<file path="src/rtl/seg_carry_adder.sv">
// Multi-cycle adder: one SEG-bit carry-chain pass per clock, with the carry
// between segments held in a register. Results are handed off with a valid/ready handshake.
//
// state  | meaning
// IDLE   | waiting for an operand set (in_ready = 1)
// RUN    | adding one segment per cycle, low segment first
// DONE   | result held until the consumer takes it (out_valid = 1)
module seg_carry_adder #(
  parameter int WIDTH = 32,
  parameter int SEG   = 8
) (
  input  logic             clk,
  input  logic             rst,
  input  logic             in_valid,
  output logic             in_ready,
  input  logic [WIDTH-1:0] a,
  input  logic [WIDTH-1:0] b,
  input  logic             bi,
  input  logic             ci,
  output logic             out_valid,
  input  logic             out_ready,
  output logic [WIDTH-1:0] y,
  output logic [WIDTH-1:0] x,
  output logic             co,
  output logic             ov
);

  localparam int SEG_SAFE = (SEG >= 1) ? SEG : 1;
  localparam int NSEG     = WIDTH / SEG_SAFE;
  localparam int CW       = $clog2(NSEG + 1);
  localparam int MSB      = WIDTH - 1;

  generate
    if (SEG < 1 || SEG > WIDTH || (WIDTH % SEG_SAFE) != 0) begin : g_bad_param
      $fatal(1, "seg_carry_adder: SEG must be in 1..WIDTH and divide WIDTH");
    end
  endgenerate

  typedef enum logic [1:0] {
    S_IDLE = 2'd0,
    S_RUN  = 2'd1,
    S_DONE = 2'd2
  } state_t;

  state_t             r_state;
  state_t             w_state_nxt;

  logic [WIDTH-1:0]   r_a;
  logic [WIDTH-1:0]   r_bb;
  logic               r_carry;
  logic [CW-1:0]      r_k;
  logic [WIDTH-1:0]   r_y;
  logic [WIDTH-1:0]   r_x;
  logic               r_co;
  logic               r_ov;

  logic [WIDTH-1:0]   w_bb;
  logic               w_last;
  logic [SEG_SAFE-1:0] w_seg_a;
  logic [SEG_SAFE-1:0] w_seg_b;
  logic [SEG_SAFE:0]   w_seg_sum;
  logic [SEG_SAFE-1:0] w_seg_x;

  assign w_bb   = bi ? ~b : b;
  assign w_last = (r_k == CW'(NSEG - 1));

  always_ff @(posedge clk) begin
    if (rst) r_state <= S_IDLE;
    else     r_state <= w_state_nxt;
  end

  always_comb begin
    w_state_nxt = r_state;
    case (r_state)
      S_IDLE:  if (in_valid)  w_state_nxt = S_RUN;
      S_RUN:   if (w_last)    w_state_nxt = S_DONE;
      S_DONE:  if (out_ready) w_state_nxt = S_IDLE;
      default: w_state_nxt = S_IDLE;
    endcase
  end

  always_comb begin
    in_ready  = (r_state == S_IDLE);
    out_valid = (r_state == S_DONE);
  end

  // Select segment k of the latched operands; only registers feed the adder.
  always_comb begin
    w_seg_a = '0;
    w_seg_b = '0;
    for (int i = 0; i < NSEG; i++) begin
      if (r_k == CW'(i)) begin
        w_seg_a = r_a[i*SEG_SAFE +: SEG_SAFE];
        w_seg_b = r_bb[i*SEG_SAFE +: SEG_SAFE];
      end
    end
    w_seg_sum = {1'b0, w_seg_a} + {1'b0, w_seg_b} + (SEG_SAFE + 1)'(r_carry);
    w_seg_x   = w_seg_a ^ w_seg_b;
  end

  always_ff @(posedge clk) begin
    if (rst) begin
      r_a     <= '0;
      r_bb    <= '0;
      r_carry <= 1'b0;
      r_k     <= '0;
      r_y     <= '0;
      r_x     <= '0;
      r_co    <= 1'b0;
      r_ov    <= 1'b0;
    end else begin
      case (r_state)
        S_IDLE: begin
          if (in_valid) begin
            r_a     <= a;
            r_bb    <= w_bb;
            r_carry <= ci;
            r_k     <= '0;
          end
        end
        S_RUN: begin
          for (int i = 0; i < NSEG; i++) begin
            if (r_k == CW'(i)) begin
              r_y[i*SEG_SAFE +: SEG_SAFE] <= w_seg_sum[SEG_SAFE-1:0];
              r_x[i*SEG_SAFE +: SEG_SAFE] <= w_seg_x;
            end
          end
          r_carry <= w_seg_sum[SEG_SAFE];
          if (w_last) begin
            r_co <= w_seg_sum[SEG_SAFE];
            r_ov <= (r_a[MSB] == r_bb[MSB]) && (w_seg_sum[SEG_SAFE-1] != r_a[MSB]);
          end else begin
            r_k <= r_k + CW'(1);
          end
        end
        default: ;
      endcase
    end
  end

  assign y  = r_y;
  assign x  = r_x;
  assign co = r_co;
  assign ov = r_ov;

endmodule

</file>
<file path="config.mk">
export PLATFORM = asap7
export DESIGN_NAME = seg_carry_adder
export DESIGN_NICKNAME = d
export VERILOG_FILES = /design/src/rtl/seg_carry_adder.sv
export SDC_FILE = /design/constraint.sdc
export NUM_CORES = 1
export LEC_CHECK = 0
export BUFFER_PORTS_ARGS = -buffer_cell BUFx2_ASAP7_75t_R
export CAP_MARGIN = 20
export CORE_ASPECT_RATIO = 0.7
export CORE_MARGIN = 1.2
export CORE_UTILIZATION = 57
export CORNER = BC
export DETAILED_ROUTE_END_ITERATION = 16
export PLACE_DENSITY = 0.94
export SYNTH_ARGS = -nofsm -noshare
export SYNTH_HDL_FRONTEND = slang
export SYNTH_SLANG_ARGS = --single-unit
</file>
<file path="constraint.sdc">
# times in ps, capacitances in fF
create_clock -name clk -period 370 [get_ports clk]
set_input_delay 55.5 -clock clk [delete_from_list [all_inputs] [get_ports clk]]
set_output_delay 55.5 -clock clk [all_outputs]
set_load 5 [all_outputs]
</file>
---- Yosys cells after proc, flatten, opt, wreduce, memory -nomap -nowiden ----
Cells that the tools add are included.
cells by class
  mux-type cells .......................... 18
  bitwise logic cells ..................... 2
  equality and inequality tests ........... 11
  multiply operators ...................... 0
  reduce and logical (&&, ||, !) cells .... 12
  magnitude comparators ................... 0
  div/mod/pow operators ................... 0
  shift-type cells ........................ 0
  add/subtract/negate cells ............... 3
operator list
  kind                                                              count
  8-bit 2-to-1 mux                                                  8
  32-bit 2-to-1 mux                                                 1
  32-bit inverter                                                   1
  2-bit AND reduction                                               6
  8-bit by 8-bit adder with 9-bit output                            1
  9-bit by 1-bit adder with 9-bit output                            1
  8-bit bitwise XOR                                                 1
  3-bit by 2-bit == test with 1-bit output (second input constant)  2
  2-bit 2-to-1 mux                                                  3
  3-bit 2-to-1 mux                                                  2
  2-bit != test (second input constant)                             3
  2-bit one-hot mux with 3 select lines                             1
  3-bit one-hot mux with 2 select lines                             1
  3-bit AND reduction                                               2
  3-bit by 1-bit adder with 3-bit output (second input constant)    1
  3-bit by 1-bit == test with 1-bit output (second input constant)  1
  3-bit logical NOT                                                 1
  2-bit by 1-bit == test with 1-bit output (second input constant)  1
  2-bit == test (second input constant)                             1
  2-bit logical NOT                                                 1
  2-bit by 1-bit != test with 1-bit output (second input constant)  1
  1-bit one-hot mux with 2 select lines                             1
  2-bit nonzero test                                                1
  1-bit == test                                                     1
  3 further kinds                                                   3
storage, ports and cells
  memories ................................ 0
  input bits .............................. 70
  memory bits (writable) .................. 0
  ROM bits ................................ 0
  register bits ........................... 136
  bits in latches ......................... 0
  logic and storage cells ................. 61

---- Logic depth before layout (Yosys ltp) ----
Gate-level depths: netlist of the first run.
  word-level depth ........................ 9
  mapped depth ............................ 16
  depth with buffers taken out ............ 14

---- Least setup slack after synthesis of the first run ----
Ideal clock, no wire load.
  path type ............................... register -> register
  from .................................... register r_k[1]
  to ...................................... register r_carry
  cell stages (with the launch flop) ...... 17
  buffers on the path ..................... 3
  slack ................................... 28.2 ps
  required time ........................... 363.1 ps
  setup time .............................. 6.9 ps
  data arrival time ....................... 334.9 ps
  cell sequence ........................... DFFHQNx1 -> BUFx12f -> BUFx3 -> BUFx2 -> NAND2x1 -> OA211x2 -> AO21x1 -> INVx1 -> FAx1 -> FAx1 -> INVx1 -> MAJx2 -> MAJx2 -> AO21x1 -> AO21x1 -> OA211x2 -> OA21x2
between the ends
  word-level cells in the longest chain between the ends .. 8
RTL lines
  element                                     line  text
  from (decl)                                 51    logic [CW-1:0] r_k;
  from (signal assigned)                      133   r_k <= r_k + CW'(1);
  3-bit logical NOT                           92    if (r_k == CW'(i)) begin
  8-bit 2-to-1 mux (4 in a row)               92
  8-bit by 8-bit adder with 9-bit output (*)  97    w_seg_sum = {1'b0, w_seg_a} + {1'b0, w_seg_b} + (SEG_SAFE + 1)'(r_carry);
  9-bit by 1-bit adder with 9-bit output (*)  97
  1-bit one-hot mux with 2 select lines (*)   112   case (r_state)
  to (signal assigned)                        117   r_carry <= ci;
  to (signal assigned)                        128   r_carry <= w_seg_sum[SEG_SAFE];
  to (decl)                                   50    logic r_carry;
Every way passes the cells marked *; elsewhere a longest branch is shown, timed or not.
A chain may end at the register's enable or synchronous reset.

---- Final worst setup path of the first run ----
  from .................................... register r_k[0]
  to ...................................... register r_carry
The elaborated chain is that of the path after synthesis.

==> results of run 1 <==
[final cells by class]
cell class              instances  area (µm²)  area share (%)
clock buffers                  20        4.68            4.10
clock inverters                12        2.27            1.99
inverters                     108        4.88            4.28
multi-input cells             448        49.4            43.3
flip-flops and latches        136        39.7            34.8
well taps                      80        2.33            2.05
repair buffers                145        10.8            9.47
[worst paths after layout]
path	start	endpoint	slack [ps]	depth (start not counted)
max	r_k[0]	r_carry	10	14
min	rst	r_state[1]	9	2
max reg2reg	r_k[0]	r_carry	10	14
min reg2reg	y[7]	y[7]	46	2
[synthesized netlist by cell type, types with 2 or more instances]
| cell | instances |
|---|---|
| BUFx3_ASAP7_75t_R | 2 |
| AND2x2_ASAP7_75t_R | 13 |
| AO21x1_ASAP7_75t_R | 32 |
| OA21x2_ASAP7_75t_R | 16 |
| OAI22x1_ASAP7_75t_R | 5 |
| BUFx6f_ASAP7_75t_R | 4 |
| AND3x1_ASAP7_75t_R | 14 |
| AO222x2_ASAP7_75t_R | 2 |
| NOR2x1_ASAP7_75t_R | 9 |
| OR2x2_ASAP7_75t_R | 22 |
| AO33x2_ASAP7_75t_R | 2 |
| AO22x1_ASAP7_75t_R | 2 |
| NAND2x1_ASAP7_75t_R | 110 |
| AOI21x1_ASAP7_75t_R | 9 |
| OR3x1_ASAP7_75t_R | 8 |
| OA211x2_ASAP7_75t_R | 129 |
| INVx1_ASAP7_75t_R | 106 |
| AO32x1_ASAP7_75t_R | 4 |
| XNOR2x2_ASAP7_75t_R | 18 |
| AO21x2_ASAP7_75t_R | 2 |
| BUFx12f_ASAP7_75t_R | 3 |
| DFFHQNx1_ASAP7_75t_R | 136 |
| BUFx2_ASAP7_75t_R | 46 |
| AND2x4_ASAP7_75t_R | 4 |
| OA31x2_ASAP7_75t_R | 4 |
| FAx1_ASAP7_75t_R | 2 |
| XOR2x2_ASAP7_75t_R | 28 |
| MAJx2_ASAP7_75t_R | 5 |
[cell families after synthesis]
group,share of synthesized area [%]
DFF,40.1
AOI/OAI and AO/OA,24.1
and+or+nand+nor,17.1
adders and majority gates,1.08
xor gates and xnor gates,7.64
buffers and inverters,10.0
[per-layer routing]
metal | track usage, % | vias up | share of wire [%]
M1 | - | 2704 | -
M2 | 26.0 | 3725 | 37
M3 | 20.2 | 623 | 45
M4 | 3.65 | 111 | 14
M5 | 3.17 | 0 | 3.8
M6 | 0 | 0 | 0
M7 | 0 | - | 0
[critical path, stage by stage, from the launching register on]
cell	delay, ps
DFFHQNx1_ASAP7_75t_R	58
BUFx3_ASAP7_75t_R	44
NOR2x1_ASAP7_75t_R	14
AO21x1_ASAP7_75t_R	18
AO21x1_ASAP7_75t_R	18
INVx1_ASAP7_75t_R	13
FAx1_ASAP7_75t_R	24
FAx1_ASAP7_75t_R	23
INVx1_ASAP7_75t_R	14
MAJx2_ASAP7_75t_R	22
MAJx2_ASAP7_75t_R	22
AO21x1_ASAP7_75t_R	19
AO21x1_ASAP7_75t_R	17
OA211x2_ASAP7_75t_R	25
OA21x2_ASAP7_75t_R	17
[power by group]
| part | switching, µW | internal, µW |
|---|---|---|
| clock | 284 | 394 |
| sequential | 25.2 | 603 |
| combinational | 176 | 165 |
[cells in the final DEF (no fill, tap or decap), types with 5 or more instances in the layout]
cell type             netlist  routed
NOR2x1_ASAP7_75t_R          9       9
XNOR2x2_ASAP7_75t_R        18      18
OA211x2_ASAP7_75t_R       129     129
OA21x2_ASAP7_75t_R         16      16
OR2x2_ASAP7_75t_R          22      22
OR3x1_ASAP7_75t_R           8       8
AO21x1_ASAP7_75t_R         32      32
AOI21x1_ASAP7_75t_R         9       9
MAJx2_ASAP7_75t_R           5       5
INVx6_ASAP7_75t_R           0       6
OAI22x1_ASAP7_75t_R         5       5
INVx1_ASAP7_75t_R         106     105
BUFx3_ASAP7_75t_R           2       6
AND2x2_ASAP7_75t_R         13      13
BUFx10_ASAP7_75t_R          0      16
AND3x1_ASAP7_75t_R         14      14
XOR2x2_ASAP7_75t_R         28      28
NAND2x1_ASAP7_75t_R       110     109
BUFx2_ASAP7_75t_R          46     137
DFFHQNx1_ASAP7_75t_R      136     136
[stage by stage]
stage / utilization, % / power [µW] / cell area [µm²] / hold slack, ps
finish: 67.4 / 1650 / 114 / 9.12
global route: 67.4 / 1680 / 114 / 8.84
CTS: 67.4 / 1640 / 114 / 8.06
detailed placement: 63.3 / 982 / 107 / 45.3
global placement: 63.3 / 979 / 107 / 45.1
floorplan: - / 929 / 98.9 / 43.9
[flip-flops by register name (all words and copies together), names as in the netlist]
register,cells
r_bb,32
ov,1
co,1
x,32
r_state,2
r_a,32
r_carry,1
r_k,3
y,32
==> impl.org, run 1 <==
** Outcome
- Result of the run :: completed

** Clocking
- Clock tree synthesis selected as its root buffer the cell BUFx4_ASAP7_75t_R.
- The later pin in the worst-skew pair is clocked with a latency of between 60 and 70 ps.
- TritonCTS built the clock tree.
- Clk sinks :: roughly 140
- After clock tree synthesis, the repair step resized 0 gates.
- The H-tree was split into 4 levels.
- Max clock buf depth :: 2
- Clock edge transition at the registers on the reported setup and hold paths :: 13 ps
- Post-CTS Setup Inserts :: 0
- Number of hold-repair buffers added at the cts stage :: 0
- TritonCTS Buffers :: 17

** Route
- Dividing the detail-routed wire length by the instance count gives between 2 and 2.5 µm.
- The first detailed-routing pass took 4 iterations.
- Count of routing violations after the opening detailed-route iteration :: ~230
- Average via count per standard cell :: around 7.5
- The final layout contains routed wiring with a total length of 2170 µm.
- Detailed routing placed a total of a little under 1000 µm of wire on M3.
- The detailed router put a total of between 800 and 900 µm of wire on M2.
- Number of routed nets with antenna violations :: 0
- Wire length on M4 :: 311 µm
- In the routed design, unresolved DRC markers number 0.
- Vias :: 7163

** Floorplan
- In this run the vertical extent of the chip is ~13 µm.
- Width of the chip :: about 18 µm
- After floorplanning, the core was divided into 40 placement rows.
- Die outline area :: 243 µm²
- Effective utilization at floorplan :: around three fifths
- 138 I/O pins were placed.
- Floorplan core area :: 169 µm²

** Cells and area
- Area overhead of the layout relative to synthesis :: 15.3%
- The repair_antennas step left the layout with diodes totalling 0.
- The final layout contains 928 nets.
- Final std cells w/o fill :: 949
- Ratio of cells with drive above 1 in the final layout :: between 40% and 50%
- Counting the fill cells in the layout gives around 760.

** Logic synthesis
- Part of the Yosys area used for sequential elements :: 40.1%
- Cell types occupying the most area after synthesis :: DFFHQNx1_ASAP7_75t_R, OA211x2_ASAP7_75t_R, NAND2x1_ASAP7_75t_R, INVx1_ASAP7_75t_R, XOR2x2_ASAP7_75t_R
- After synthesis, the netlist uses 39 different library cells.
- After synthesis the netlist holds a flip-flop and latch count of 136.
- The most used flip-flop cell after synthesis is DFFHQNx1_ASAP7_75t_R.
- Counting flops with an async set or reset pin after synthesis yields a share of 0%.
- When the netlist entered floorplanning its net count stood at 820.
- Summed over all instances, the cell type with the most area after synthesis is DFFHQNx1_ASAP7_75t_R.
- Synthesis handed over a netlist of around 750 instances.
- Count of synthesis-stage warnings from yosys :: 1
- In this run the biggest area consumer among cell types represents between 40% and 50% of the synthesized area.
- Avg Cell Area, Syn :: roughly 0.13 µm²
- The mapped netlist covers approximately 99 µm².

** GRT
- Tot GR Track Use :: 10.8%
- Number of global-route vias before repair :: 6527
- Global-route wire length before repair :: 3370 µm
- Global route total overflow :: 0
- Entering global routing, the biggest net connects 70 pins.

** Timing
- Max-slew violation count :: 0
- Minimum setup slack in the final design :: around 9.6 ps
- Worst Tran Pin Value :: 174 ps
- Across the routed clock network, the largest skew measured is around 4.7 ps.
- Max Clock Freq :: ~2800 MHz
- Number of hold violations in the final report :: 0
- In the finished design, the share of the clock period the worst path needs comes to a little over nine tenths.
- Measured against its own limit, the worst slew margin works out to between 40% and 50%.
- Clock period minus worst slack :: 360 ps
- After routing, the total negative slack on setup checks comes to 0 ps.
- Number of failing setup endpoints in the final timing report :: 0
- Setup repair after global routing left no endpoint under its margin.

** Flow run
- Max-cap violations in this run came to 0.

** Placement
- The congestion estimate from routability-driven global placement came to ~0.6.
- I/O Buffers :: ~140
- The number of placed instances, taps included, is between 900 and 1000.
- At the placement stage, the worst setup path has a slack of 11.9 ps.
- Detail Placement HPWL :: 1560 µm

** Setup path
- By startpoint and endpoint, the worst setup path is classified as flip-flop to flip-flop.
- Endpoint arrival time on the critical path :: approximately 420 ps
- Maximum net fanout on the critical path :: 34
- The worst setup path is launched from a flip-flop.
- Element type at the critical path end :: flip-flop
- For the worst setup path, the data required time is 430 ps.

** Power
- Dividing total power by cell area gives a power density of around 14000 nW/µm².
- Static leakage power :: 0.0774 µW
- Max VDD drop :: between 7 and 8 mV

** Hold path
- The min-delay analysis places its worst path in the category primary input to flip-flop.
No activity file was read; power rests on OpenSTA's default activity.
==> run 2, diff against run 1 <==
==> config.mk (replaced) <==
export PLATFORM = asap7
export DESIGN_NAME = seg_carry_adder
export DESIGN_NICKNAME = d
export VERILOG_FILES = /design/src/rtl/seg_carry_adder.sv
export SDC_FILE = /design/constraint.sdc
export NUM_CORES = 1
export LEC_CHECK = 0
export ABC_AREA = 1
export BUFFER_PORTS_ARGS = -buffer_cell BUFx2_ASAP7_75t_R
export CORE_ASPECT_RATIO = 0.7
export CORE_MARGIN = 1.2
export CORE_UTILIZATION = 58
export CORNER = BC
export DETAILED_ROUTE_END_ITERATION = 16
export PLACE_DENSITY = 0.95
export SYNTH_ARGS = -nofsm -noshare
export SYNTH_HDL_FRONTEND = slang
export SYNTH_SLANG_ARGS = --single-unit
==> run 2 against run 1 <==
Non-clock buffer count is 4 higher. Clock-buffer cell count is 3 higher. Critical endpoint is now y[6]. Sequential share of layout area is 2.5 points lower. Highest routed layer unchanged. Largest cell class unchanged. Wire length is 1.5% lower. Synthesized cell count is 9.8% higher. Cell area is 7.6% higher.
==> impl.org, run 2 <==
** Logic synthesis
- DFFHQNx1_ASAP7_75t_R takes more of the synthesized area than any other cell.
- The synthesized netlist net count came to 893 (+8.9%).
- Async S/R FF share, synth :: 0% (unchanged)
- By instance count, the leading cell after synthesis is DFFHQNx1_ASAP7_75t_R.
- Number of distinct standard cells referenced by the synthesized netlist :: 34 (-13%)
- Gate count after technology mapping :: 821 (+9.8%)
- Count of synthesis-stage warnings from yosys :: 1 (unchanged)
- Dominant register cell in the synthesized netlist :: DFFHQNx1_ASAP7_75t_R
- In the post-synthesis netlist, the biggest area contributors are DFFHQNx1_ASAP7_75t_R, OA21x2_ASAP7_75t_R, AOI21x1_ASAP7_75t_R, NOR3x1_ASAP7_75t_R, XNOR2x2_ASAP7_75t_R.
- The average footprint of a synthesized cell came to 0.131 µm² (-0.86%).
- List of most frequent post-synthesis cells :: DFFHQNx1_ASAP7_75t_R, INVx1_ASAP7_75t_R, OA21x2_ASAP7_75t_R
- The total standard cell area after synthesis was 108 µm² (+8.8%).
- The number of flip-flops and latches in the synthesized netlist was 136 (unchanged).
- The fraction of post-synthesis cell area in the top cell type by area is 36.9% (-3.2 points).
- The part of the Yosys area used for sequential elements came to 36.9% (-3.2 points).

** GRT
- The sum of overflow across all layers after global routing is 0 (unchanged).
- Number of global-route vias before repair :: 6886 (+5.5%)
- Tot GR Track Use :: 10.1% (-0.68 points)
- Global-route wire length before repair :: 3380 µm (+0.18%)
- The pin count of the biggest net entering global routing was 77 (+10%).

** Cells and area
- Most frequent cells in the layout :: BUFx2_ASAP7_75t_R, DFFHQNx1_ASAP7_75t_R, INVx1_ASAP7_75t_R
- The final design instance area without fill came to 123 µm² (+7.6%).
- Fillcell total :: 821 (+8.7%)
- Combined flip-flop and latch cell area :: 39.7 µm² (unchanged)
- Most frequent standard cell in the layout excluding fill and tap cells :: BUFx2_ASAP7_75t_R
- Multi-input logic area :: 58.0 µm² (+17%)
- Net count, final :: 1009 (+8.7%)
- The number of diodes added for antenna fixing was 0 (unchanged).
- Area overhead of the layout relative to synthesis :: 14.0%
- The fraction of layout cells with a size suffix above 1 was 44.2% (-5.3 points).

** Route
- The total wirelength of the detailed-routed design came to 2140 µm (-1.5%).
- Count of routing violations after the opening detailed-route iteration :: 162 (-29%)
- The average wire length per cell after detail routing is 2.07 µm (-9.4%).
- Average via count per standard cell :: 7.06 (-6.5%)
- Number of routed nets with antenna violations :: 0 (unchanged)
- Number of design rule violations left after detail routing :: 0 (unchanged)
- The via count of the routed design is 7283 (+1.7%).
- The first-pass iteration count of the detailed router was 6 (+2).

** Clocking
- Clock root cell :: BUFx4_ASAP7_75t_R
- Post-CTS Setup Inserts :: 0 (unchanged)
- The maximum clock insertion buffer count is 2 (unchanged).
- The count of hold-fix buffers inserted at cts was 0 (unchanged).
- TritonCTS Buffers :: 17 (unchanged)
- The number of H-tree levels is 4 (unchanged).
- Clock edge transition at the registers on the reported setup and hold paths :: 13 ps (about the same)
- Clk sinks :: 136 (unchanged)
- Clock latency reported for the late side of the worst-skew pair :: 63 ps (about the same)
- The number of resized instances in the post-cts repair step was 0 (unchanged).
- TritonCTS built the clock tree.

** Timing
- RSZ-0062 raised after global routing :: no
- Number of hold violations in the final report :: 0 (unchanged)
- Clock period minus worst slack :: 328 ps (-32.2 ps)
- The share of the clock period used by the worst path after layout came to 88.7% (-8.7 points).
- Number of failing setup endpoints in the final timing report :: 0 (unchanged)
- Minimum setup slack in the final design :: 41.8 ps (+32.2 ps)
- The number of slew-limit violations in the final report is 0 (unchanged).
- The clock skew after layout was 5.25 ps (+0.505 ps).
- Max Clock Freq :: 3050 MHz (+9.8%)
- The worst slew margin relative to its limit is 34.5% (-11 points).
- The post-route setup TNS came to 0 ps (unchanged).
- The actual transition at the worst max-transition pin came to 210 ps (+35.7 ps).
- Worst hold slack :: 7.43 ps (-1.70 ps)

** Setup path
- Startpoint type of the worst setup path :: flip-flop
- Endpoint arrival time on the critical path :: 378 ps (-42 ps)
- Worst reg-to-reg path cell count :: 12 (-2)
- The worst register-to-register path ends at y[6].
- Critical path class :: flip-flop to flip-flop
- Element type at the critical path end :: flip-flop
- Critical R2R Launch :: r_k[2]
- The worst-path maximum fanout came to 7 (-79%).
- The setup slack on the worst flop-to-flop path came to 42 ps (+32 ps).
- The worst path required time was 420 ps (-10 ps).

** Placement
- The detailed placement HPWL was 1580 µm (+1.1%).
- The final RePlAce weighted congestion came to 0.546 (-9.4%).
- The count of buffers from port buffering is 137 (unchanged).
- Setup Slack @ Placement :: 43.6 ps (+31.7 ps)
- The cell area reported after detailed placement came to 117 µm² (+9.1%).

** Hold path
- Hold/Removal Path Class :: primary input to flip-flop
- Worst hold path startpoint :: a[4]
- Number of cells on the worst hold path :: 2 (unchanged)
- The worst hold path terminates at r_a[4].

** Power
- Max VDD drop :: 9.29 mV (+26%)
- The reported net switching power is 499 µW (+2.8%).
- Clock power frac :: 39.1% (-2.0 points)
- Sw frac :: 29.9% (+0.39 points)
- The portion of total power attributed to combinational logic came to 23.0% (+2.3 points).
- Seq pwr share :: 37.9% (-0.2 points)
- Total power divided by cell area :: 13600 nW/µm² (-5.7%)
- Static leakage power :: 0.0794 µW (+2.5%)
- The overall power after layout is 1670 µW (+1.5%).
- Internal power :: 1170 µW (+0.90%)

** Floorplan
- The number of rows created at floorplan is 41 (+2.5%).
- The area of the die was 258 µm² (+5.8%).
- Effective utilization at floorplan :: 60.0% (+1.5 points)
- Width of the chip :: 18.7 µm (+3.0%)
- The total I/O pin count is 138 (unchanged).
- Die outline height :: 13.8 µm (+2.8%)
- The floorplan core area came to 179 µm² (+6.0%).

** Outcome
- Result of the run :: completed

** Flow run
- The max-cap check violation count came to 0 (unchanged).
==> run 2: cell types whose count changed after synthesis, sizes merged, moves of 35 or more <==
cell / previous run / this run
AOI21: 9 / 68
OA21: 16 / 118
NAND2: 111 / 67
OA211: 129 / 24
NOR3: 1 / 36
NOR2: 9 / 60
==> run 2: worst max-delay path: stages, from the launching register on <==
cell,delay (ps)
DFFHQNx1_ASAP7_75t_R,57
NAND2x2_ASAP7_75t_R,22
NOR2x1_ASAP7_75t_R,24
AND2x2_ASAP7_75t_R,23
OR4x1_ASAP7_75t_R,30
INVx1_ASAP7_75t_R,12
FAx1_ASAP7_75t_R,29
FAx1_ASAP7_75t_R,36
NOR2x1_ASAP7_75t_R,17
OAI21x1_ASAP7_75t_R,14
OAI21x1_ASAP7_75t_R,11
XOR2x2_ASAP7_75t_R,27
AOI21x1_ASAP7_75t_R,11
==> run 2: power groups by stage <==
stage          Combinational, µW  Sequential, µW  Clock (µW)
2_1_floorplan                327             646           0
3_3_place_gp                 378             650           0
3_5_place_dp                 381             650           0
4_1_cts                      383             635         655
5_1_grt                      398             636         675
6_report                     384             634         654
==> run 2: cells by family after synthesis <==
| logic type | Yosys count | share of synthesized area (%) |
|---|---|---|
| AND/OR/NAND/NOR | 184 | 19.3 |
| flip-flops | 136 | 36.9 |
| buffers and inverters | 178 | 9.25 |
| adder cells (fa/ha/maj) | 3 | 0.501 |
| AO/OA/AOI/OAI | 271 | 26.8 |
| XOR/XNOR | 49 | 7.32 |
==> run 2: worst max-delay path by stage <==
stage | start | to | slack, ps | depth (start not counted)
2_1_floorplan | r_k[0] | y[14] | 56 | 14
3_3_place_gp | r_k[2] | y[6] | 50 | 12
3_5_place_dp | r_k[2] | y[22] | 44 | 12
4_1_cts | r_k[2] | y[6] | 41 | 12
5_1_grt | r_k[0] | ov | 30 | 14
6_report | r_k[2] | y[6] | 42 | 12
==> run 2: final cells by class <==
class / count / area share, %
Multi-Input combinational cell: 507 / 47.3
Sequential cell: 136 / 32.3
Timing Repair Buffer: 149 / 9.14
Inverter: 126 / 4.53
Clock buffer: 23 / 4.09
Tap cell: 82 / 1.95
Clock inverter: 9 / 0.725
==> run 2: through the flow <==
stage	instances	utilization (%)
floorplan	821	-
global placement	1000	65.1
detailed placement	1000	65.1
CTS	1032	68.4
global route	1032	68.4
finish	1032	68.4
==> run 2: per-layer routing <==
metal / vias to the layer above / routed length, µm / track usage [%]
M4: 86 / 277 / 3.69
M1: 2871 / - / -
M6: 0 / 0 / 0
M5: 0 / 65 / 2.77
M3: 510 / 980 / 18.6
M7: - / 0 / 0
M2: 3816 / 812 / 24.7
